The PDK used here is ASAP7 with modified .lib files: the timing, capacitance and power values were changed, while the .lef, .gds and wire RC files are unchanged. All results below are for the modified .lib, and differ from what the original PDK gives.

<file path="src/rtl/approx_mult_pipe.sv">
// -----------------------------------------------------------------------------
// approx_mult_pipe
//   Three-stage valid/ready pipelined unsigned W x W multiplier. Each
//   transaction selects exact or approximate mode. In approximate mode the low
//   APPROX_COLS product columns are OR-compressed and generate no carry. Above
//   those columns the product is summed exactly.
//
//   Stage S1 registers the operands and the mode bit.
//   Stage S2 carry-save reduces the partial-product rows to two rows.
//   Stage S3 performs the carry-propagate add and drives out_p.
//
// Ports
//   clk, rst        rising-edge clock, synchronous active-high reset
//   in_valid/ready  operand handshake; in_ready = !out_valid | out_ready
//   in_a, in_b      unsigned operands (W bits)
//   in_approx       1 = approximate mode for this transaction
//   out_valid/ready product handshake
//   out_p           product (2W bits)
//   out_approx      mode tag that travels with out_p
//   approx_cnt      saturating count of accepted approximate transactions
// -----------------------------------------------------------------------------
module approx_mult_pipe #(
  parameter int W           = 16,
  parameter int APPROX_COLS = 8,
  parameter int CNT_W       = 16
) (
  input  logic             clk,
  input  logic             rst,
  input  logic             in_valid,
  output logic             in_ready,
  input  logic [W-1:0]     in_a,
  input  logic [W-1:0]     in_b,
  input  logic             in_approx,
  output logic             out_valid,
  input  logic             out_ready,
  output logic [2*W-1:0]   out_p,
  output logic             out_approx,
  output logic [CNT_W-1:0] approx_cnt
);

  localparam int PW = 2 * W;

  // Bit c is set for every column c that is approximated.
  function automatic logic [PW-1:0] low_mask_f();
    logic [PW-1:0] m;
    m = '0;
    for (int c = 0; c < PW; c++) m[c] = (c < APPROX_COLS);
    return m;
  endfunction

  localparam logic [PW-1:0] LOW_MASK = low_mask_f();

  // Pipeline state
  logic             s1_valid_q, s1_valid_d;
  logic [W-1:0]     s1_a_q, s1_a_d;
  logic [W-1:0]     s1_b_q, s1_b_d;
  logic             s1_approx_q, s1_approx_d;
  logic             s2_valid_q, s2_valid_d;
  logic [PW-1:0]    s2_row0_q, s2_row0_d;
  logic [PW-1:0]    s2_row1_q, s2_row1_d;
  logic             s2_approx_q, s2_approx_d;
  logic             out_valid_q, out_valid_d;
  logic [PW-1:0]    out_p_q, out_p_d;
  logic             out_approx_q, out_approx_d;
  logic [CNT_W-1:0] approx_cnt_q, approx_cnt_d;

  // Reduction temporaries
  logic          en;
  logic          accept;
  logic [PW-1:0] keep_mask;
  logic [PW-1:0] pp_row;
  logic [PW-1:0] low_or;
  logic [PW-1:0] acc_s;
  logic [PW-1:0] acc_c;
  logic [PW-1:0] nxt_c;
  logic [PW-1:0] red_row0;
  logic [PW-1:0] red_row1;

  // Every stage advances together. A stall therefore freezes the whole pipe,
  // bubbles included.
  assign en       = !out_valid_q || out_ready;
  assign in_ready = en;
  assign accept   = in_valid && en;

  // S2 combinational reduction. The partial-product rows pass through a chain
  // of 3:2 compressors. In approximate mode the low columns are masked out of
  // the chain. That leaves the carry-save rows zero there, so no carry can
  // leave a low column. The OR of each low column is then merged into row 0.
  always_comb begin
    // NOTE: every variable written here gets a value before any conditional
    // use. Otherwise a path that skips the assignment infers a latch.
    keep_mask = s1_approx_q ? ~LOW_MASK : '1;
    pp_row    = '0;
    nxt_c     = '0;
    low_or    = '0;
    acc_s     = '0;
    acc_c     = '0;
    for (int i = 0; i < W; i++) begin
      pp_row = {{W{1'b0}}, s1_a_q & {W{s1_b_q[i]}}} << i;
      low_or = low_or | pp_row;
      pp_row = pp_row & keep_mask;
      nxt_c  = ((acc_s & acc_c) | (acc_s & pp_row) | (acc_c & pp_row)) << 1;
      acc_s  = acc_s ^ acc_c ^ pp_row;
      acc_c  = nxt_c;
    end
    red_row0 = acc_s | (low_or & LOW_MASK & {PW{s1_approx_q}});
    red_row1 = acc_c;
  end

  // Next-state logic for all stages and the counter.
  always_comb begin
    s1_valid_d   = s1_valid_q;
    s1_a_d       = s1_a_q;
    s1_b_d       = s1_b_q;
    s1_approx_d  = s1_approx_q;
    s2_valid_d   = s2_valid_q;
    s2_row0_d    = s2_row0_q;
    s2_row1_d    = s2_row1_q;
    s2_approx_d  = s2_approx_q;
    out_valid_d  = out_valid_q;
    out_p_d      = out_p_q;
    out_approx_d = out_approx_q;
    approx_cnt_d = approx_cnt_q;

    if (en) begin
      s1_valid_d   = in_valid;
      s2_valid_d   = s1_valid_q;
      s2_row0_d    = red_row0;
      s2_row1_d    = red_row1;
      s2_approx_d  = s1_approx_q;
      out_valid_d  = s2_valid_q;
      out_p_d      = s2_row0_q + s2_row1_q;
      out_approx_d = s2_approx_q;
      // Operand registers load only on a real acceptance, so idle cycles do
      // not toggle the datapath.
      if (accept) begin
        s1_a_d      = in_a;
        s1_b_d      = in_b;
        s1_approx_d = in_approx;
      end
    end

    if (accept && in_approx && (approx_cnt_q != {CNT_W{1'b1}}))
      approx_cnt_d = approx_cnt_q + CNT_W'(1);
  end

  always_ff @(posedge clk) begin
    // NOTE: state is updated with non-blocking assignments. All flops then
    // sample the values from before the edge, whatever the statement order.
    if (rst) begin
      s1_valid_q   <= 1'b0;
      s1_a_q       <= '0;
      s1_b_q       <= '0;
      s1_approx_q  <= 1'b0;
      s2_valid_q   <= 1'b0;
      s2_row0_q    <= '0;
      s2_row1_q    <= '0;
      s2_approx_q  <= 1'b0;
      out_valid_q  <= 1'b0;
      out_p_q      <= '0;
      out_approx_q <= 1'b0;
      approx_cnt_q <= '0;
    end else begin
      s1_valid_q   <= s1_valid_d;
      s1_a_q       <= s1_a_d;
      s1_b_q       <= s1_b_d;
      s1_approx_q  <= s1_approx_d;
      s2_valid_q   <= s2_valid_d;
      s2_row0_q    <= s2_row0_d;
      s2_row1_q    <= s2_row1_d;
      s2_approx_q  <= s2_approx_d;
      out_valid_q  <= out_valid_d;
      out_p_q      <= out_p_d;
      out_approx_q <= out_approx_d;
      approx_cnt_q <= approx_cnt_d;
    end
  end

  assign out_valid  = out_valid_q;
  assign out_p      = out_p_q;
  assign out_approx = out_approx_q;
  assign approx_cnt = approx_cnt_q;

endmodule

</file>
<file path="config.mk">
export PLATFORM = asap7
export DESIGN_NAME = approx_mult_pipe
export DESIGN_NICKNAME = d
export VERILOG_FILES = /design/src/rtl/approx_mult_pipe.sv
export SDC_FILE = /design/constraint.sdc
export NUM_CORES = 1
export LEC_CHECK = 0
export ABC_AREA = 0
export ABC_CLOCK_PERIOD_IN_PS = 1130
export BC_NLDM_LIB_FILES = /design/modified/asap7sc7p5t_AO_RVT_FF_nldm_211120.lib /design/modified/asap7sc7p5t_INVBUF_RVT_FF_nldm_220122.lib /design/modified/asap7sc7p5t_OA_RVT_FF_nldm_211120.lib /design/modified/asap7sc7p5t_SIMPLE_RVT_FF_nldm_211120.lib /design/modified/asap7sc7p5t_SEQ_RVT_FF_nldm_220123.lib
export BUFFER_PORTS_ARGS = -buffer_cell BUFx2_ASAP7_75t_R
export CAP_MARGIN = 20
export CORE_UTILIZATION = 35
export CORNER = BC
export CTS_CLUSTER_DIAMETER = 20
export DETAILED_ROUTE_END_ITERATION = 8
export HOLD_SLACK_MARGIN = 5.0
export SLEW_MARGIN = 20
export SYNTH_ARGS = -nofsm -noshare
export SYNTH_HDL_FRONTEND = slang
export SYNTH_SLANG_ARGS = --single-unit
</file>
<file path="constraint.sdc">
# times in ps, capacitances in fF
create_clock -name clk -period 1130 [get_ports clk]
set_input_delay 56.5 -clock clk [delete_from_list [all_inputs] [get_ports clk]]
set_output_delay 56.5 -clock clk [all_outputs]
set_load 0.5 [all_outputs]
</file>
<file path="asap7_excerpts/config.mk">
# Some lines of asap7/config.mk
# A value set with ?= is a default, which the design's own settings replace.
export DONT_USE_CELLS          = *x1p*_ASAP7* *xp*_ASAP7*
export DONT_USE_CELLS          += SDF* ICG*
export IO_PLACER_H             ?= M4
export IO_PLACER_V             ?= M5
export PLACE_DENSITY ?= 0.60
export MIN_ROUTING_LAYER       ?= M2
export MIN_CLK_ROUTING_LAYER   ?= M4
export MAX_ROUTING_LAYER       ?= M7
</file>
<file path="asap7_excerpts/tech.lef">
# Some lines of asap7/lef/asap7_tech_1x_201209.lef
LAYER M2
  TYPE ROUTING ;
  DIRECTION HORIZONTAL ;
  WIDTH 0.018 ;
  PITCH 0.045 0.036 ;
END M2
LAYER M3
  TYPE ROUTING ;
  DIRECTION VERTICAL ;
  PITCH 0.036 ;
  WIDTH 0.018 ;
END M3
LAYER M4
  TYPE ROUTING ;
  DIRECTION HORIZONTAL ;
  PITCH 0.048 ;
  WIDTH 0.024 ;
END M4
LAYER M5
  TYPE ROUTING ;
  DIRECTION VERTICAL ;
  PITCH 0.048 ;
  WIDTH 0.024 ;
END M5
LAYER M6
  TYPE ROUTING ;
  DIRECTION HORIZONTAL ;
  PITCH 0.064 ;
  WIDTH 0.032 ;
END M6
LAYER M7
  TYPE ROUTING ;
  DIRECTION VERTICAL ;
  PITCH 0.064 ;
  WIDTH 0.032 ;
  TYPE ROUTING ;
  DIRECTION VERTICAL ;
END M7
# Some lines of asap7/lef/asap7sc7p5t_28_R_1x_220121a.lef
SITE asap7sc7p5t
  CLASS CORE ;
  SIZE 0.054 BY 0.270 ;
END asap7sc7p5t
</file>
<file path="asap7_excerpts/setRC.tcl">
# Some lines of asap7/setRC.tcl
# kohm/um and fF/um, for estimates until the routed wires are extracted.
set_layer_rc -layer M2 -resistance 4.62311E-02 -capacitance 1.84542E-01
set_layer_rc -layer M3 -resistance 3.63251E-02 -capacitance 1.53955E-01
set_layer_rc -layer M4 -resistance 2.03083E-02 -capacitance 1.89434E-01
set_layer_rc -layer M5 -resistance 1.93005E-02 -capacitance 1.71593E-01
set_layer_rc -layer M6 -resistance 1.18619E-02 -capacitance 1.76146E-01
set_layer_rc -layer M7 -resistance 1.25311E-02 -capacitance 1.47030E-01
set_wire_rc -signal -resistance 3.23151E-02 -capacitance 1.73323E-01
set_wire_rc -clock -resistance 5.13971E-02 -capacitance 1.44549E-01
</file>
<file path="asap7_excerpts/modified/cells.lib">
/* modified .lib (not the original values) */
/* An excerpt, not the whole library; the values are the modified ones that the flow read. Cells:
   for some kinds of gate, the type with the most instances after synthesis of run 1. Some cells of
   the worst setup path after layout of run 1 are included. Some of that path's arcs have their
   delay table, with only the index points near the path's slews and loads. Of an arc's conditions,
   only those that set its delay on the path are kept. Further tables are examples, with their first
   few index points only. All files have the units and conditions of the first. Everything else is
   left out. */
/* /design/modified/asap7sc7p5t_AO_RVT_FF_nldm_211120.lib (modified) */
library (asap7sc7p5t_AO_RVT_FF_nldm_211120) {
  delay_model : table_lookup;
  capacitive_load_unit (1,ff);
  leakage_power_unit : "1pW";
  time_unit : "1ps";
  voltage_unit : "1V";
  input_threshold_pct_fall : 50;
  input_threshold_pct_rise : 50;
  nom_voltage : 0.77;
  output_threshold_pct_fall : 50;
  output_threshold_pct_rise : 50;
  slew_lower_threshold_pct_fall : 10;
  slew_lower_threshold_pct_rise : 10;
  slew_upper_threshold_pct_fall : 90;
  slew_upper_threshold_pct_rise : 90;
  lu_table_template (delay_template_7x7_x1) {
    variable_1 : input_net_transition;
    variable_2 : total_output_net_capacitance;
  }
  cell (AO21x1_ASAP7_75t_R) {
    area : 0.08748;
    leakage_power () {
      value : 53.3098;
    }
    pin (Y) {
      direction : output;
      function : "(A1 * A2) + (B)";
      max_capacitance : 46.08;
      timing () {
        related_pin : "A1";
        timing_sense : positive_unate;
        timing_type : combinational;
        cell_rise (delay_template_7x7_x1) {
          index_1 ("5, 10");
          index_2 ("0.72, 1.44");
          values ( \
            "9.47523, 11.2232", \
            "10.1499, 11.9007" \
          );
        }
      }
    }
    pin (A1) {
      direction : input;
      capacitance : 0.917612;
      rise_capacitance : 0.917612;
      fall_capacitance : 0.905164;
    }
    pin (A2) {
      direction : input;
      capacitance : 0.938576;
      rise_capacitance : 0.938576;
      fall_capacitance : 0.938321;
    }
    pin (B) {
      direction : input;
      capacitance : 0.939005;
      rise_capacitance : 0.927691;
      fall_capacitance : 0.939005;
    }
  }
}
/* /design/modified/asap7sc7p5t_INVBUF_RVT_FF_nldm_220122.lib (modified) */
library (asap7sc7p5t_INVBUF_RVT_FF_nldm_211120) {
  lu_table_template (delay_template_7x7_x1) {
    variable_1 : input_net_transition;
    variable_2 : total_output_net_capacitance;
  }
  cell (BUFx2_ASAP7_75t_R) {
    area : 0.0729;
    leakage_power () {
      value : 49.5778;
    }
    pin (Y) {
      direction : output;
      function : "A";
      max_capacitance : 92.16;
      timing () {
        related_pin : "A";
        timing_sense : positive_unate;
        timing_type : combinational;
        cell_rise (delay_template_7x7_x1) {
          index_1 ("5, 10");
          index_2 ("1.44, 2.88, 5.76");
          values ( \
            "15.5279, 18.3264, 23.2887", \
            "17.3938, 20.1851, 25.1505" \
          );
        }
      }
    }
    pin (A) {
      direction : input;
      capacitance : 0.779007;
      rise_capacitance : 0.779007;
      fall_capacitance : 0.778553;
    }
  }
  cell (INVx1_ASAP7_75t_R) {
    area : 0.04374;
    leakage_power () {
      value : 21.5267;
    }
    pin (Y) {
      direction : output;
      function : "!A";
      max_capacitance : 46.08;
      timing () {
        related_pin : "A";
        timing_sense : negative_unate;
        timing_type : combinational;
        cell_rise (delay_template_7x7_x1) {
          index_1 ("5, 10, 20, 40");
          index_2 ("0.72, 1.44, 2.88, 5.76");
          values ( \
            "3.86104, 5.32916, 8.20395, 13.8741", \
            "4.9598, 6.57931, 9.44115, 15.1409", \
            "6.51475, 8.66595, 12.0557, 17.7584", \
            "8.68695, 11.5396, 16.0805, 22.9565" \
          );
        }
      }
    }
    pin (A) {
      direction : input;
      capacitance : 0.806785;
      rise_capacitance : 0.80674;
      fall_capacitance : 0.806785;
    }
  }
}
/* /design/modified/asap7sc7p5t_OA_RVT_FF_nldm_211120.lib (modified) */
library (asap7sc7p5t_OA_RVT_FF_nldm_211120) {
  lu_table_template (delay_template_7x7_x1) {
    variable_1 : input_net_transition;
    variable_2 : total_output_net_capacitance;
  }
  cell (OA211x2_ASAP7_75t_R) {
    area : 0.11664;
    leakage_power () {
      value : 54.935;
    }
    pin (Y) {
      direction : output;
      function : "(A1 * B * C) + (A2 * B * C)";
      max_capacitance : 92.16;
      timing () {
        related_pin : "A1";
        timing_sense : positive_unate;
        timing_type : combinational;
        cell_rise (delay_template_7x7_x1) {
          index_1 ("5, 10");
          index_2 ("1.44, 2.88, 5.76");
          values ( \
            "21.4885, 24.6903, 29.9784", \
            "23.0644, 26.1599, 31.4735" \
          );
        }
      }
    }
    pin (A1) {
      direction : input;
      capacitance : 0.584459;
      rise_capacitance : 0.57957;
      fall_capacitance : 0.584459;
    }
    pin (A2) {
      direction : input;
      capacitance : 0.616053;
      rise_capacitance : 0.615672;
      fall_capacitance : 0.616053;
    }
    pin (B) {
      direction : input;
      capacitance : 0.471978;
      rise_capacitance : 0.471978;
      fall_capacitance : 0.464714;
    }
    pin (C) {
      direction : input;
      capacitance : 0.483042;
      rise_capacitance : 0.483042;
      fall_capacitance : 0.474273;
    }
  }
}
/* /design/modified/asap7sc7p5t_SIMPLE_RVT_FF_nldm_211120.lib (modified) */
library (asap7sc7p5t_SIMPLE_RVT_FF_nldm_250407) {
  lu_table_template (delay_template_7x7) {
    variable_1 : input_net_transition;
    variable_2 : total_output_net_capacitance;
  }
  power_lut_template (power_template_7x7) {
    variable_1 : input_transition_time;
    variable_2 : total_output_net_capacitance;
  }
  cell (AND2x2_ASAP7_75t_R) {
    area : 0.08748;
    cell_leakage_power : 81.3367;
    leakage_power () {
      value : 81.3367;
    }
    pin (Y) {
      direction : output;
      function : "(A * B)";
      max_capacitance : 92.16;
      timing () {
        related_pin : "A";
        timing_sense : positive_unate;
        timing_type : combinational;
        cell_rise (delay_template_7x7) {
          index_1 ("5, 10, 20");
          index_2 ("1.44, 2.88, 5.76");
          values ( \
            "13.7802, 16.1398, 20.2101", \
            "14.7, 17.0573, 21.1223", \
            "16.3415, 18.7114, 22.7883" \
          );
        }
      }
    }
    pin (A) {
      direction : input;
      capacitance : 0.689943;
      rise_capacitance : 0.689943;
      fall_capacitance : 0.676168;
    }
    pin (B) {
      direction : input;
      capacitance : 0.703953;
      rise_capacitance : 0.70289;
      fall_capacitance : 0.703953;
    }
  }
  cell (FAx1_ASAP7_75t_R) {
    area : 0.20412;
    cell_leakage_power : 62.5349;
    leakage_power () {
      value : 62.5349;
    }
    pin (CON) {
      direction : output;
      function : "(!A * !B) + (!A * !CI) + (!B * !CI)";
      max_capacitance : 46.08;
      internal_power () {
        related_pin : "CI";
        rise_power (power_template_7x7) {
          index_1 ("5, 10, 20");
          index_2 ("0.72, 1.44");
          values ( \
            "0.642727, 0.647154", \
            "0.633269, 0.64021", \
            "0.618386, 0.62851" \
          );
        }
      }
    }
    pin (SN) {
      direction : output;
      function : "(A * B * !CI) + (A * !B * CI) + (!A * B * CI) + (!A * !B * !CI)";
      max_capacitance : 46.08;
      timing () {
        related_pin : "A";
        timing_sense : positive_unate;
        timing_type : combinational;
        when : "(B * !CI)";
        cell_fall (delay_template_7x7) {
          index_1 ("5, 10, 20, 40, 80");
          index_2 ("2.88, 5.76");
          values ( \
            "43.6481, 72.5311", \
            "44.7728, 73.6622", \
            "46.7667, 75.6846", \
            "50.5076, 79.6205", \
            "57.0879, 87.0086" \
          );
        }
      }
      timing () {
        related_pin : "A";
        timing_sense : non_unate;
        timing_type : combinational;
        cell_fall (delay_template_7x7) {
          index_1 ("10, 20, 40, 80, 160");
          index_2 ("2.88, 5.76");
          values ( \
            "44.7728, 73.6622", \
            "46.7667, 75.6846", \
            "50.5076, 79.6205", \
            "57.0879, 87.0086", \
            "67.5839, 99.9208" \
          );
        }
      }
    }
    pin (A) {
      direction : input;
      capacitance : 3.12622;
      rise_capacitance : 3.12622;
      fall_capacitance : 3.12334;
    }
    pin (B) {
      direction : input;
      capacitance : 3.43023;
      rise_capacitance : 3.42523;
      fall_capacitance : 3.43023;
    }
    pin (CI) {
      direction : input;
      capacitance : 2.52647;
      rise_capacitance : 2.52303;
      fall_capacitance : 2.52647;
    }
  }
  cell (NAND2x1_ASAP7_75t_R) {
    area : 0.08748;
    cell_leakage_power : 45.2741;
    leakage_power () {
      value : 45.2741;
    }
    pin (Y) {
      direction : output;
      function : "(!A) + (!B)";
      max_capacitance : 46.08;
      timing () {
        related_pin : "A";
        timing_sense : negative_unate;
        timing_type : combinational;
        cell_rise (delay_template_7x7) {
          index_1 ("5, 10, 20");
          index_2 ("0.72, 1.44, 2.88");
          values ( \
            "7.52229, 9.46448, 13.2398", \
            "9.11216, 11.066, 14.867", \
            "11.9255, 14.2502, 18.2011" \
          );
        }
      }
    }
    pin (A) {
      direction : input;
      capacitance : 1.65084;
      rise_capacitance : 1.65084;
      fall_capacitance : 1.59932;
    }
    pin (B) {
      direction : input;
      capacitance : 1.65324;
      rise_capacitance : 1.65078;
      fall_capacitance : 1.65324;
    }
  }
  cell (NOR2x1_ASAP7_75t_R) {
    area : 0.08748;
    cell_leakage_power : 19.2666;
    leakage_power () {
      value : 19.2666;
    }
    pin (Y) {
      direction : output;
      function : "(!A * !B)";
      max_capacitance : 46.08;
      timing () {
        related_pin : "A";
        timing_sense : negative_unate;
        timing_type : combinational;
        cell_rise (delay_template_7x7) {
          index_1 ("5, 10");
          index_2 ("0.72, 1.44, 2.88");
          values ( \
            "6.31528, 8.07355, 11.5125", \
            "7.44964, 9.26403, 12.7202" \
          );
        }
      }
      internal_power () {
        related_pin : "B";
        rise_power (power_template_7x7) {
          index_1 ("5, 10");
          index_2 ("0.72, 1.44, 2.88");
          values ( \
            "0.693505, 0.709532, 0.722422", \
            "0.675686, 0.688977, 0.706492" \
          );
        }
      }
    }
    pin (A) {
      direction : input;
      capacitance : 1.1766;
      rise_capacitance : 1.13697;
      fall_capacitance : 1.1766;
    }
    pin (B) {
      direction : input;
      capacitance : 1.19253;
      rise_capacitance : 1.19253;
      fall_capacitance : 1.19041;
    }
  }
  cell (OR2x2_ASAP7_75t_R) {
    area : 0.08748;
    cell_leakage_power : 69.4194;
    leakage_power () {
      value : 69.4194;
    }
    pin (Y) {
      direction : output;
      function : "(A) + (B)";
      max_capacitance : 92.16;
      timing () {
        related_pin : "B";
        timing_sense : positive_unate;
        timing_type : combinational;
        cell_fall (delay_template_7x7) {
          index_1 ("80, 160");
          index_2 ("11.52, 23.04, 46.08");
          values ( \
            "48.3471, 62.8666, 91.0958", \
            "58.2581, 72.6693, 101.021" \
          );
        }
      }
    }
    pin (A) {
      direction : input;
      capacitance : 0.72339;
      rise_capacitance : 0.707504;
      fall_capacitance : 0.72339;
    }
    pin (B) {
      direction : input;
      capacitance : 0.720773;
      rise_capacitance : 0.720773;
      fall_capacitance : 0.720053;
    }
  }
  cell (XNOR2x2_ASAP7_75t_R) {
    area : 0.16038;
    cell_leakage_power : 91.0754;
    leakage_power () {
      value : 91.0754;
    }
    pin (Y) {
      direction : output;
      function : "(A * B) + (!A * !B)";
      max_capacitance : 92.16;
      timing () {
        related_pin : "A";
        timing_sense : non_unate;
        timing_type : combinational;
        cell_rise (delay_template_7x7) {
          index_1 ("5, 10, 20");
          index_2 ("1.44, 2.88, 5.76");
          values ( \
            "15.5515, 17.252, 20.3051", \
            "16.418, 18.1226, 21.1727", \
            "17.9347, 19.6371, 22.695" \
          );
        }
      }
    }
    pin (A) {
      direction : input;
      capacitance : 1.08224;
      rise_capacitance : 1.07583;
      fall_capacitance : 1.08224;
    }
    pin (B) {
      direction : input;
      capacitance : 1.01434;
      rise_capacitance : 1.01434;
      fall_capacitance : 0.918217;
    }
  }
}
/* /design/modified/asap7sc7p5t_SEQ_RVT_FF_nldm_220123.lib (modified) */
library (asap7sc7p5t_SEQ_RVT_FF_nldm_220123) {
  lu_table_template (delay_template_7x7) {
    variable_1 : input_net_transition;
    variable_2 : total_output_net_capacitance;
  }
  power_lut_template (passive_power_template_7x1) {
    variable_1 : input_transition_time;
  }
  cell (DFFHQNx1_ASAP7_75t_R) {
    area : 0.2916;
    leakage_power () {
      value : 137.135;
    }
    pin (QN) {
      direction : output;
      function : "IQN";
      max_capacitance : 46.08;
      timing () {
        related_pin : "CLK";
        timing_sense : non_unate;
        timing_type : rising_edge;
        cell_fall (delay_template_7x7) {
          index_1 ("5, 10, 20, 40");
          index_2 ("11.52, 23.04, 46.08");
          values ( \
            "44.3381, 62.8731, 99.197", \
            "45.3675, 63.9136, 100.238", \
            "47.2328, 65.7591, 102.084", \
            "49.8911, 68.4264, 104.751" \
          );
        }
      }
    }
    pin (CLK) {
      direction : input;
      capacitance : 0.615972;
      rise_capacitance : 0.61059;
      fall_capacitance : 0.615972;
      internal_power () {
        when : "(!D * !QN)";
        fall_power (passive_power_template_7x1) {
          index_1 ("5, 10");
          values ( \
            "0.627747, 0.62268" \
          );
        }
      }
    }
    pin (D) {
      direction : input;
      capacitance : 0.733193;
      rise_capacitance : 0.733193;
      fall_capacitance : 0.730722;
    }
    ff (IQN,IQNN) {
      clocked_on : "CLK";
      next_state : "!D";
    }
  }
}
</file>
(results with the modified .lib)
Use of the excerpt's cells after synthesis of run 1.
Instances and area: INVx1 (number 335, total area 14.653 µm²); FAx1 (number 210, total area 42.865 µm²); NOR2x1 (number 182, total area 15.921 µm²); DFFHQNx1 (number 132, total area 38.491 µm²); OA211x2 (number 115, total area 13.414 µm²); BUFx2 (number 107, total area 7.800 µm²); NAND2x1 (number 94, total area 8.223 µm²); OR2x2 (number 88, total area 7.698 µm²); XNOR2x2 (number 34, total area 5.453 µm²); AO21x1 (number 18, total area 1.575 µm²); AND2x2 (number 15, total area 1.312 µm²); other types (22) (number 131, total area 14.944 µm²); all cells (number 1461, total area 172.350 µm²).

Cell delays on the worst setup path of the routed design of run 1. Loads are pin plus wire capacitance. Wire resistance can move a delay away from a plain table lookup.

Kind: reg2reg. Clock arrival at the launching flip-flop: 89.0 ps.

Arcs: DFFHQNx1 (pins CLK -> QN, transitions rise -> fall, wire delay to the input 0.0 ps, input transition 14.2 ps, fanout 26, output load 27.56 fF, cell delay 67.6 ps, arrival at the output 156.6 ps); OR2x2 (pins B -> Y, transitions fall -> fall, wire delay to the input 8.0 ps, input transition 108.3 ps, fanout 12, output load 12.04 fF, cell delay 51.7 ps, arrival at the output 216.3 ps); OR3x1 (pins C -> Y, transitions fall -> fall, wire delay to the input 1.8 ps, input transition 39.7 ps, fanout 1, output load 0.83 fF, cell delay 26.5 ps, arrival at the output 244.5 ps); INVx1 (pins A -> Y, transitions fall -> rise, wire delay to the input 0.0 ps, input transition 11.5 ps, fanout 1, output load 2.61 fF, cell delay 9.2 ps, arrival at the output 253.8 ps); FAx1 (pins CI -> SN, transitions rise -> fall, wire delay to the input 0.2 ps, input transition 13.9 ps, fanout 1, output load 3.52 fF, cell delay 51.4 ps, arrival at the output 305.3 ps); FAx1 (pins B -> SN, transitions fall -> fall, wire delay to the input 0.2 ps, input transition 58.8 ps, fanout 1, output load 3.57 fF, cell delay 62.4 ps, arrival at the output 367.9 ps); FAx1 (pins B -> CON, transitions fall -> rise, wire delay to the input 0.3 ps, input transition 59.7 ps, fanout 1, output load 0.84 fF, cell delay 23.4 ps, arrival at the output 391.6 ps); INVx1 (pins A -> Y, transitions rise -> fall, wire delay to the input 0.0 ps, input transition 29.1 ps, fanout 1, output load 3.13 fF, cell delay 12.7 ps, arrival at the output 404.4 ps); FAx1 (pins A -> CON, transitions fall -> rise, wire delay to the input 0.1 ps, input transition 16.5 ps, fanout 1, output load 0.83 fF, cell delay 14.2 ps, arrival at the output 418.7 ps); INVx1 (pins A -> Y, transitions rise -> fall, wire delay to the input 0.0 ps, input transition 25.2 ps, fanout 1, output load 3.46 fF, cell delay 12.6 ps, arrival at the output 431.4 ps); FAx1 (pins B -> SN, transitions fall -> fall, wire delay to the input 0.2 ps, input transition 17.1 ps, fanout 1, output load 3.25 fF, cell delay 49.0 ps, arrival at the output 480.6 ps); FAx1 (pins A -> SN, transitions fall -> fall, wire delay to the input 0.3 ps, input transition 54.9 ps, fanout 1, output load 3.36 fF, cell delay 57.0 ps, arrival at the output 537.9 ps); FAx1 (pins A -> CON, transitions fall -> rise, wire delay to the input 0.4 ps, input transition 57.2 ps, fanout 1, output load 3.82 fF, cell delay 34.2 ps, arrival at the output 572.4 ps); FAx1 (pins B -> SN, transitions rise -> fall, wire delay to the input 0.5 ps, input transition 51.3 ps, fanout 1, output load 3.46 fF, cell delay 59.3 ps, arrival at the output 632.1 ps); FAx1 (pins A -> SN, transitions fall -> fall, wire delay to the input 0.4 ps, input transition 58.7 ps, fanout 1, output load 3.35 fF, cell delay 57.5 ps, arrival at the output 690.0 ps); FAx1 (pins A -> CON, transitions fall -> rise, wire delay to the input 0.4 ps, input transition 57.3 ps, fanout 1, output load 3.46 fF, cell delay 32.7 ps, arrival at the output 723.2 ps); FAx1 (pins CON -> SN, transitions rise -> fall, wire delay to the input 0.0 ps, input transition 48.0 ps, fanout 1, output load 0.94 fF, cell delay 12.8 ps, arrival at the output 735.9 ps); INVx1 (pins A -> Y, transitions fall -> rise, wire delay to the input 0.1 ps, input transition 24.1 ps, fanout 1, output load 3.16 fF, cell delay 13.4 ps, arrival at the output 749.4 ps); FAx1 (pins A -> SN, transitions rise -> fall, wire delay to the input 0.2 ps, input transition 18.1 ps, fanout 1, output load 3.23 fF, cell delay 49.3 ps, arrival at the output 798.8 ps); FAx1 (pins A -> SN, transitions fall -> fall, wire delay to the input 0.3 ps, input transition 54.5 ps, fanout 1, output load 3.30 fF, cell delay 56.6 ps, arrival at the output 855.8 ps); FAx1 (pins A -> SN, transitions fall -> fall, wire delay to the input 0.3 ps, input transition 56.1 ps, fanout 1, output load 3.21 fF, cell delay 55.9 ps, arrival at the output 912.0 ps); FAx1 (pins A -> CON, transitions fall -> rise, wire delay to the input 0.3 ps, input transition 54.9 ps, fanout 1, output load 1.70 fF, cell delay 24.2 ps, arrival at the output 936.4 ps); FAx1 (pins CON -> SN, transitions rise -> fall, wire delay to the input 0.0 ps, input transition 32.8 ps, fanout 1, output load 0.89 fF, cell delay 11.0 ps, arrival at the output 947.5 ps); INVx1 (pins A -> Y, transitions fall -> rise, wire delay to the input 0.1 ps, input transition 23.4 ps, fanout 1, output load 0.64 fF, cell delay 6.6 ps, arrival at the output 954.2 ps); OA211x2 (pins A1 -> Y, transitions rise -> rise, wire delay to the input 0.0 ps, input transition 7.6 ps, fanout 1, output load 0.76 fF, cell delay 20.8 ps, arrival at the output 975.1 ps).

Arrival: 975.1 ps. Data required time: 1206.8 ps. Setup slack: 231.7 ps.

(results with the modified .lib)
==> impl_results.md, run 1 <==
* # fillers at 2325
* Die width at 24.2 um
* Total GRT Usage at 6.66%
* Cells after Synth at 1461
* Critical path class: register to register
* Total negative setup slack at 0 ps
* Worst hold margin at 9.96 ps
* Vias/cell at 6.59
* DRT Pass-1 Iters at 4
* CTS sink count at 132
* Crit Path Max Fanout at 26
* RSZ-0062 raised after global routing: false
* Ys Warns at 1
* Antenna Nets Post-Route at 0
* Crit path from: s1_b_q[1]$_SDFFE_PP0P_
* Final hold violations at 0
* Clock slew seen by the registers of the worst setup and hold paths at 15 ps
* FMAX at 1110 MHz
* Final worst-path cycle share at 79.5%
* M2 WL at 1320 um
* CTS tree: built
* Routed via count at 10900
* Mapped Area at 172 um2
* Hold path depth at 3
* Die height at 24.2 um
* # IOs at 88
* CTS Buf Count at 17
* I/O Buffers at 87
* Mean post-synth cell area at 0.118 um2
* Hold Crit Start: in_a[11]
* Fin nets at 1732
* Final Critical Period at 898 ps
* Ys async rst share at 0%
* Layout cell share with drive strength beyond 1 at 30.0%
* Setup bufs post-CTS at 0
* Worst Max-Slew Pin Slew at 225 ps
* Max VDD drop at 1.46 mV
* GP Congestion at 0.552
* Post-CTS resize count at 0
* # diodes at 0
* FP Rows at 81
* Cts hold-fix bufs at 21
* Worst min path class: input port to register
* Grt ovf at 0
* Layout area overhead at 7.28%
* Root Buffer Master: BUFx8
* Slew Limit Fails at 0
* Number of remaining DRC errors at 0
* Pleak at 0.0751 uW
* Starting Density at 35.6%
* Req. time, crit path at 1207 ps
* DR WL M3 at 1490 um
* FF-to-FF Start: s1_b_q[1]$_SDFFE_PP0P_
* Max cap viols at 0
* Power Density at 4740 nW/um2
* Worst Path Arrival at 975 ps
* Core ar. at 484 um2
* Status: finished clean
* Netlist cell types at 33
* Endpoints failing setup at 0
* Slew headroom at 29.7%
* Startpoint type of the worst setup path: register
* Clock Tree Buf Depth at 2
* H-tree Lvls at 4
* Mapped Nets at 1708
* WL M4 at 181 um
* Final HPWL DP at 2440 um
* Die area at 585 um2
* Initial DRC count at 349
* Seq cells post-synth at 132
* Post-synthesis sequential area ratio at 22.3%
* Largest net degree at the start of global routing at 55
* Vias in the first global route at 10600
* Critical Path Sink Type: register
* Post-Route WL at 3050 um
* Clock Skew at 14.8 ps
* Avg WL per Cell at 1.84 um
* Main synth FF type: DFFHQNx1
* R2R depth at 22
* First-pass GRT wire length at 5200 um
* Clock Latency Late Sink at 90 ps
==> metal layers <==
metal | part of all wire (%) | vias to the layer above | track usage, %
M1 | - | 4007 | -
M2 | 43 | 6384 | 17.1
M3 | 49 | 472 | 12.7
M4 | 5.9 | 64 | 1.32
M5 | 1.9 | 0 | 1.51
M6 | 0 | 0 | 0
M7 | 0 | - | 0
==> registers in the layout, summed over array words and instances (netlist names) <==
name and count:
s2_row0_q 31, out_valid 1, out_approx 1, s1_b_q 16
s1_approx_q 1, out_p 32, s2_row1_q 15, s1_a_q 16
s2_valid_q 1, s2_approx_q 1, s1_valid_q 1, approx_cnt 16
==> power by group <==
part | total [uW] | switching [uW] | internal (uW)
clock | 300 | 107 | 192
sequential | 232 | 48.3 | 184
combinational | 344 | 204 | 141
total | 876 | 359 | 517
==> worst max-delay path, stage by stage, from the launching register on <==
cell      delay, ps
DFFHQNx1         68
OR2x2            52
OR3x1            27
INVx1             9
FAx1             51
FAx1             62
FAx1             23
INVx1            13
FAx1             14
INVx1            13
FAx1             49
FAx1             57
FAx1             34
FAx1             59
FAx1             58
FAx1             46
INVx1            13
FAx1             49
FAx1             57
FAx1             56
FAx1             35
INVx1             7
OA211x2          21
==> cells in the final DEF (no fill, tap or decap), types with 4 or more instances in the layout <==
cell / synthesis / routed
OA211x2: 115 / 115
OA21x2: 17 / 17
OR5x1: 4 / 4
BUFx16f: 0 / 18
OAI21x1: 6 / 6
AOI211x1: 5 / 5
XOR2x2: 5 / 5
DFFHQNx1: 132 / 132
OR3x1: 30 / 30
BUFx2: 107 / 110
INVx1: 335 / 333
NOR2x1: 182 / 181
AND2x2: 15 / 15
MAJx2: 13 / 13
NAND2x1: 94 / 94
AND3x1: 13 / 13
INVx4: 0 / 5
OR4x1: 6 / 6
AO21x1: 18 / 18
OR2x2: 88 / 88
OAI22x1: 6 / 6
FAx1: 210 / 210
XNOR2x2: 34 / 34
==> worst paths after layout <==
| path | slack [ps] | endpoint |
|---|---|---|
| hold reg to reg | 22 | out_valid$_SDFFE_PP0P_ |
| hold / removal | 10 | s1_a_q[11]$_SDFFE_PP0P_ |
| setup reg to reg | 232 | s2_row0_q[17]$_SDFFE_PP0P_ |
| setup / recovery | 232 | s2_row0_q[17]$_SDFFE_PP0P_ |
==> cell usage after synthesis, types with 6 or more instances <==
cell,n,area [um2]
MAJx2,13,1.71
BUFx2,107,7.80
NAND2x1,94,8.22
OA21x2,17,1.74
INVx1,335,14.7
OA211x2,115,13.4
OR2x2,88,7.70
OAI22x1,6,0.875
AND2x2,15,1.31
XNOR2x2,34,5.45
FAx1,210,42.9
AO21x1,18,1.57
AND3x1,13,1.14
OR3x1,30,2.62
OR4x1,6,0.612
DFFHQNx1,132,38.5
OAI21x1,6,0.700
NOR2x1,182,15.9
==> through the flow <==
stage          std cells  setup WS [ps]  utilization (%)  area (um2)  power (uW)
2_1_floorplan       1461            281                -         172         552
3_3_place_gp        1605            242             36.3         176         580
3_5_place_dp        1607            232             36.4         176         583
4_1_cts             1659            228             38.2         185         882
5_1_grt             1659            195             38.2         185         903
6_report            1659            232             38.2         185         876
==> cell families after synthesis <==
kind of cell | after synthesis | synth area share, %
AND/OR/NAND/NOR | 444 | 22.8
buffers and inverters | 443 | 13.1
adder cells (fa/ha/maj) | 223 | 25.9
AO/OA/AOI/OAI | 180 | 12.2
flip-flops | 132 | 22.3
XOR/XNOR | 39 | 3.63
==> cell type report <==
cell class                 count  area (um2)  area share, %
timing repair buffer         113        8.78           4.75
multi-input combinational    886         111           60.2
clock inverter                 9       0.875          0.473
sequential                   132        38.5           20.8
inverter                     335        14.7           7.94
tap                          162        4.72           2.55
clock buffer                  22        6.04           3.26
(Power assumes the default switching activity.)
==> inputs of run 2 (changes only) <==
ABC_CLOCK_PERIOD_IN_PS = 750   (was 1130)
clock period = 750 ps   (was 1130 ps; I/O delays follow)
(results with the modified .lib)
==> impl_results.md, run 2 (same netlist as run 1, synthesis figures left out) <==
* Clock Latency Late Sink at 90 ps
* Fin nets at 1821
* DRT Pass-1 Iters at 5
* Worst Path Arrival at 855 ps
* # diodes at 0
* Worst min path class: input port to register
* Clock Tree Buf Depth at 2
* Inst Count DP at 1655
* CTS tree: built
* Vias/cell at 6.38
* Grt ovf at 0
* Number of remaining DRC errors at 0
* Worst Max-Slew Pin Slew at 231 ps
* Routed via count at 11100
* Total power at 1350 uW
* FF/Latch Area at 38.5 um2
* RSZ-0062 raised after global routing: true
* Slew Limit Fails at 0
* # fillers at 2307
* FMAX at 1270 MHz
* Core ar. at 484 um2
* H-tree Lvls at 4
* GP Congestion at 0.567
* Die width at 24.2 um
* Final hold violations at 0
* CP top delay family: adder cells
* Total GRT Usage at 6.75%
* Antenna Nets Post-Route at 0
* Setup WS post-layout at -34.9 ps
* I/O Buffers at 87
* Max cap viols at 0
* Starting Density at 35.6%
* Die area at 585 um2
* Post-route cell area at 192 um2
* CTS sink count at 132
* Slew headroom at 27.9%
* Root Buffer Master: BUFx8
* Die height at 24.2 um
* Crit Path Max Fanout at 6
* CP dominant cell by count: FAx1
* Flip-flop count of the largest register after layout at 32
* First-pass GRT wire length at 5250 um
* Layout cell share with drive strength beyond 1 at 34.1%
* Critical path class: register to register
* Startpoint type of the worst setup path: register
* # IOs at 88
* Most frequent cells in the layout: INVx1 (332), FAx1 (210), NOR2x1 (179), BUFx2 (149), DFFHQNx1 (131)
* Area of the multi-input gates at 111 um2
* Worst Path Buf+Inv at 11
* Status: finished with violations
* Final cell count without fillers at 1747
* Power Density at 7040 nW/um2
* Placed inst area at 180 um2
* Failing checks: setup timing
* Req. time, crit path at 820 ps
* Clock Skew at 15.2 ps
* FP Rows at 81
* Largest net degree at the start of global routing at 74
* CP max stage cell: FAx1
* Critical Path Sink Type: register
* CTS Buf Count at 17
* Max incr delay on CP at 59 ps
* Final HPWL DP at 2490 um
* Total negative setup slack at -174 ps
* Commonest non-fill, non-tap cell in the layout: INVx1
* Final worst-path cycle share at 105%
* Max VDD drop at 2.87 mV
* Initial DRC count at 365
* Post-Route WL at 3110 um
* Clock slew seen by the registers of the worst setup and hold paths at 15 ps
* Final Critical Period at 785 ps
* Avg WL per Cell at 1.78 um
* Endpoints failing setup at 8
* Pleak at 0.0785 uW
* Vias in the first global route at 10800
* Layout area overhead at 11.6%
[run 2: cell types whose count changed in the layout (fill, tap and decap cells not counted), moves of 2 or more]
cell / before / now
NOR2x2: 1 / 3
BUFx3: 3 / 52
INVx6: 2 / 0
BUFx2: 110 / 149
BUFx16f: 18 / 16
INVx3: 0 / 2
CKINVDCx5p33: 0 / 2
NOR2x1: 181 / 179
[run 2: area by class of cell]
type                    count  share of cell area (%)
multi-input cells         886                    58.0
flip-flops and latches    132                    20.0
repair buffers            202                    8.09
inverters                 335                    7.64
clock buffers              21                    3.18
well taps                 162                    2.46
clock inverters             9                   0.645
[run 2: worst paths after layout]
check / start / endpoint / slack, ps / cells past startpoint
worst max-delay path: s1_b_q[1]$_SDFFE_PP0P_ / s2_row0_q[15]$_SDFFE_PP0P_ / -35 / 28
worst min-delay path: in_b[1] / s1_b_q[1]$_SDFFE_PP0P_ / 6 / 4
worst max register to register: s1_b_q[1]$_SDFFE_PP0P_ / s2_row0_q[15]$_SDFFE_PP0P_ / -35 / 28
worst min register to register: s2_valid_q$_SDFFE_PP0P_ / out_valid$_SDFFE_PP0P_ / 21 / 1
[run 2: metrics by stage]
step                      hold WS [ps]  util [%]  setup slack, ps
after detailed placement          28.4      37.2            -31.1
after floorplan                   27.3         -            -33.9
after global routing              5.13      39.7            -64.0
final                             6.02      39.7            -34.9
after global placement            28.2      37.2            -22.8
after CTS                         6.02      39.7            -30.3
[run 2: tightest hold or removal path, stage by stage]
cell     delay [ps]
BUFx2            12
BUFx2            14
OR2x2            14
OA211x2          18
[run 2: repair_timing]
item                       in CTS  in global routing
pin swaps                       8                  7
hold buffers                   58                  4
hold endpoints to repair       43                  4
gates resized for setup         1                  0
setup buffers                   0                  0
setup endpoints to repair       8                 14
[run 2: power breakdown]
group / switching, uW / leakage [uW] / internal [uW]
sequential: 54.2 / 0.0196 / 277
combinational: 329 / 0.0551 / 238
clock: 162 / 0.00391 / 294
total: 545 / 0.0785 / 808
[run 2: per-layer routing]
layer | wire [um] | track usage, %
M4 | 223 | 1.53
M7 | 0 | 0
M5 | 60 | 1.53
M3 | 1520 | 13.0
M2 | 1300 | 16.9
M6 | 0 | 0
==> inputs of run 3 (changes only) <==
TNS_END_PERCENT = 1   (was default)
(results with the modified .lib)
==> impl_results.md, run 3 (same netlist as run 1, synthesis figures left out) <==
* Status: finished with violations
* Failing checks: setup timing
* Worst Path Arrival at 854 ps
* Crit Path Max Fanout at 6
* Final cell count without fillers at 1744
* Critical path class: register to register
* DRT Pass-1 Iters at 4
* Switching share of power at 40.6%
* Avg WL per Cell at 1.79 um
* Most frequent cells in the layout: INVx1 (332), FAx1 (210), NOR2x1 (180), BUFx2 (143), DFFHQNx1 (131)
* NetSw at 546 uW
* Endpoints failing setup at 8
* Layout cell share with drive strength beyond 1 at 33.9%
* Final worst-path cycle share at 104%
* CP dominant cell by count: FAx1
* M2 WL at 1340 um
* Routed via count at 11300
* I/O Buffers at 87
* Req. time, crit path at 822 ps
* Final Critical Period at 783 ps
* Core ar. at 484 um2
* GP Congestion at 0.546
* Final hold violations at 0
* CP top delay family: adder cells
* RSZ-0062 raised after global routing: true
* Max cap viols at 0
* WL M4 at 208 um
* Pleak at 0.0787 uW
* Vias in the first global route at 10900
* # diodes at 0
* Antenna Nets Post-Route at 0
* Max VDD drop at 2.43 mV
* Die area at 585 um2
* Top layer in use: M5
* Commonest non-fill, non-tap cell in the layout: INVx1
* Startpoint type of the worst setup path: register
* FP Rows at 81
* Worst Path Buf+Inv at 11
* Internal Power at 801 uW
* Largest net degree at the start of global routing at 55
* Vias/cell at 6.45
* Die width at 24.2 um
* Clock Latency Late Sink at 91 ps
* Slew headroom at 36.2%
* Flip-flop count of the largest register after layout at 32
* Setup WS post-layout at -32.6 ps
* Comb pwr share at 42.3%
* H-tree Lvls at 4
* Critical Path Sink Type: register
* CTS Buf Count at 17
* # IOs at 88
* Worst Max-Slew Pin Slew at 204 ps
* Grt ovf at 0
* FMAX at 1280 MHz
* Total GRT Usage at 6.81%
* Clock network fraction of total power at 33.1%
* Post-Route WL at 3120 um
* CP max stage cell: FAx1
* Clock Tree Buf Depth at 2
* Clock slew seen by the registers of the worst setup and hold paths at 16 ps
* Inst Count DP at 1659
* Worst min path class: input port to register
* Power Density at 7000 nW/um2
* Slew Limit Fails at 0
* Final HPWL DP at 2510 um
* Die height at 24.2 um
* Max incr delay on CP at 60 ps
* Fin nets at 1818
* DR WL M3 at 1520 um
* Clock Skew at 14.2 ps
* Number of remaining DRC errors at 0
* CTS tree: built
* Starting Density at 35.6%
* Final Util at 39.7%
* CTS sink count at 132
* Initial DRC count at 438
* First-pass GRT wire length at 5320 um
* Root Buffer Master: BUFx8
* Register share of total power at 24.6%
* Layout area overhead at 11.6%
-- run 3: cell types whose count changed in the layout (fill, tap and decap cells not counted), sizes merged --
cell  delta
BUF      -4
INV      +1
-- run 3: area by class of cell --
type                       instances  area, um2
clock buffer                      20       5.85
clock inverter                    10       1.30
fill                            2270        292
inverter                         335       14.7
multi-input combinational        886        111
sequential                       132       38.5
tap                              162       4.72
timing repair buffer             199       15.9
-- run 3: worst register-to-register path, delay by kind of cell (launching register included) --
kind	cells	stage delay [ps]
adders and majority gates	14	511
buffers and inverters	11	154
and+or+nand+nor	2	45
DFF	1	36
AOI/OAI and AO/OA	1	21
-- run 3: repair_timing --
action                                 in CTS  in global routing
setup buffers                               0                  0
setup endpoints to repair                  12                 14
endpoints found under the hold margin      44                  0
resized for setup                           0                  0
hold buffers                               55                  0
pin swaps                                  10                  6
-- run 3: worst paths after layout --
path | from | to | slack (ps) | depth (start not counted)
setup / recovery | s1_b_q[1]$_SDFFE_PP0P_ | s2_row0_q[15]$_SDFFE_PP0P_ | -33 | 28
hold / removal | in_a[10] | s1_a_q[10]$_SDFFE_PP0P_ | 7 | 4
setup reg to reg | s1_b_q[1]$_SDFFE_PP0P_ | s2_row0_q[15]$_SDFFE_PP0P_ | -33 | 28
hold reg to reg | approx_cnt[15]$_SDFFE_PP0P_ | approx_cnt[15]$_SDFFE_PP0P_ | 28 | 1
-- run 3: power groups by stage --
stage / Sequential (uW) / Combinational (uW) / Clock (uW)
after floorplan: 313 / 519 / 0
after global placement: 339 / 565 / 0
after detailed placement: 339 / 569 / 0
after CTS: 332 / 576 / 447
after global routing: 334 / 595 / 460
final: 331 / 570 / 445
-- run 3: through the flow --
stage                     hold slack, ps  total power [uW]  area, um2  setup TNS (ps)  worst slack (ps)
final                               7.13              1350        192            -157             -32.6
after global routing                5.65              1390        192            -459             -64.2
after CTS                           7.61              1360        192            -184             -32.3
after detailed placement            28.2               908        181            -229             -32.7
after global placement              28.1               904        180            -187             -26.5
after floorplan                     27.3               831        173            -172             -33.9
-- run 3: layer usage --
metal / global-route usage, % / up-vias
M2: 17.3 / 6529
M1: - / 4183
M7: 0 / -
M5: 1.49 / 0
M3: 13.1 / 471
M6: 0 / 0
M4: 1.39 / 69
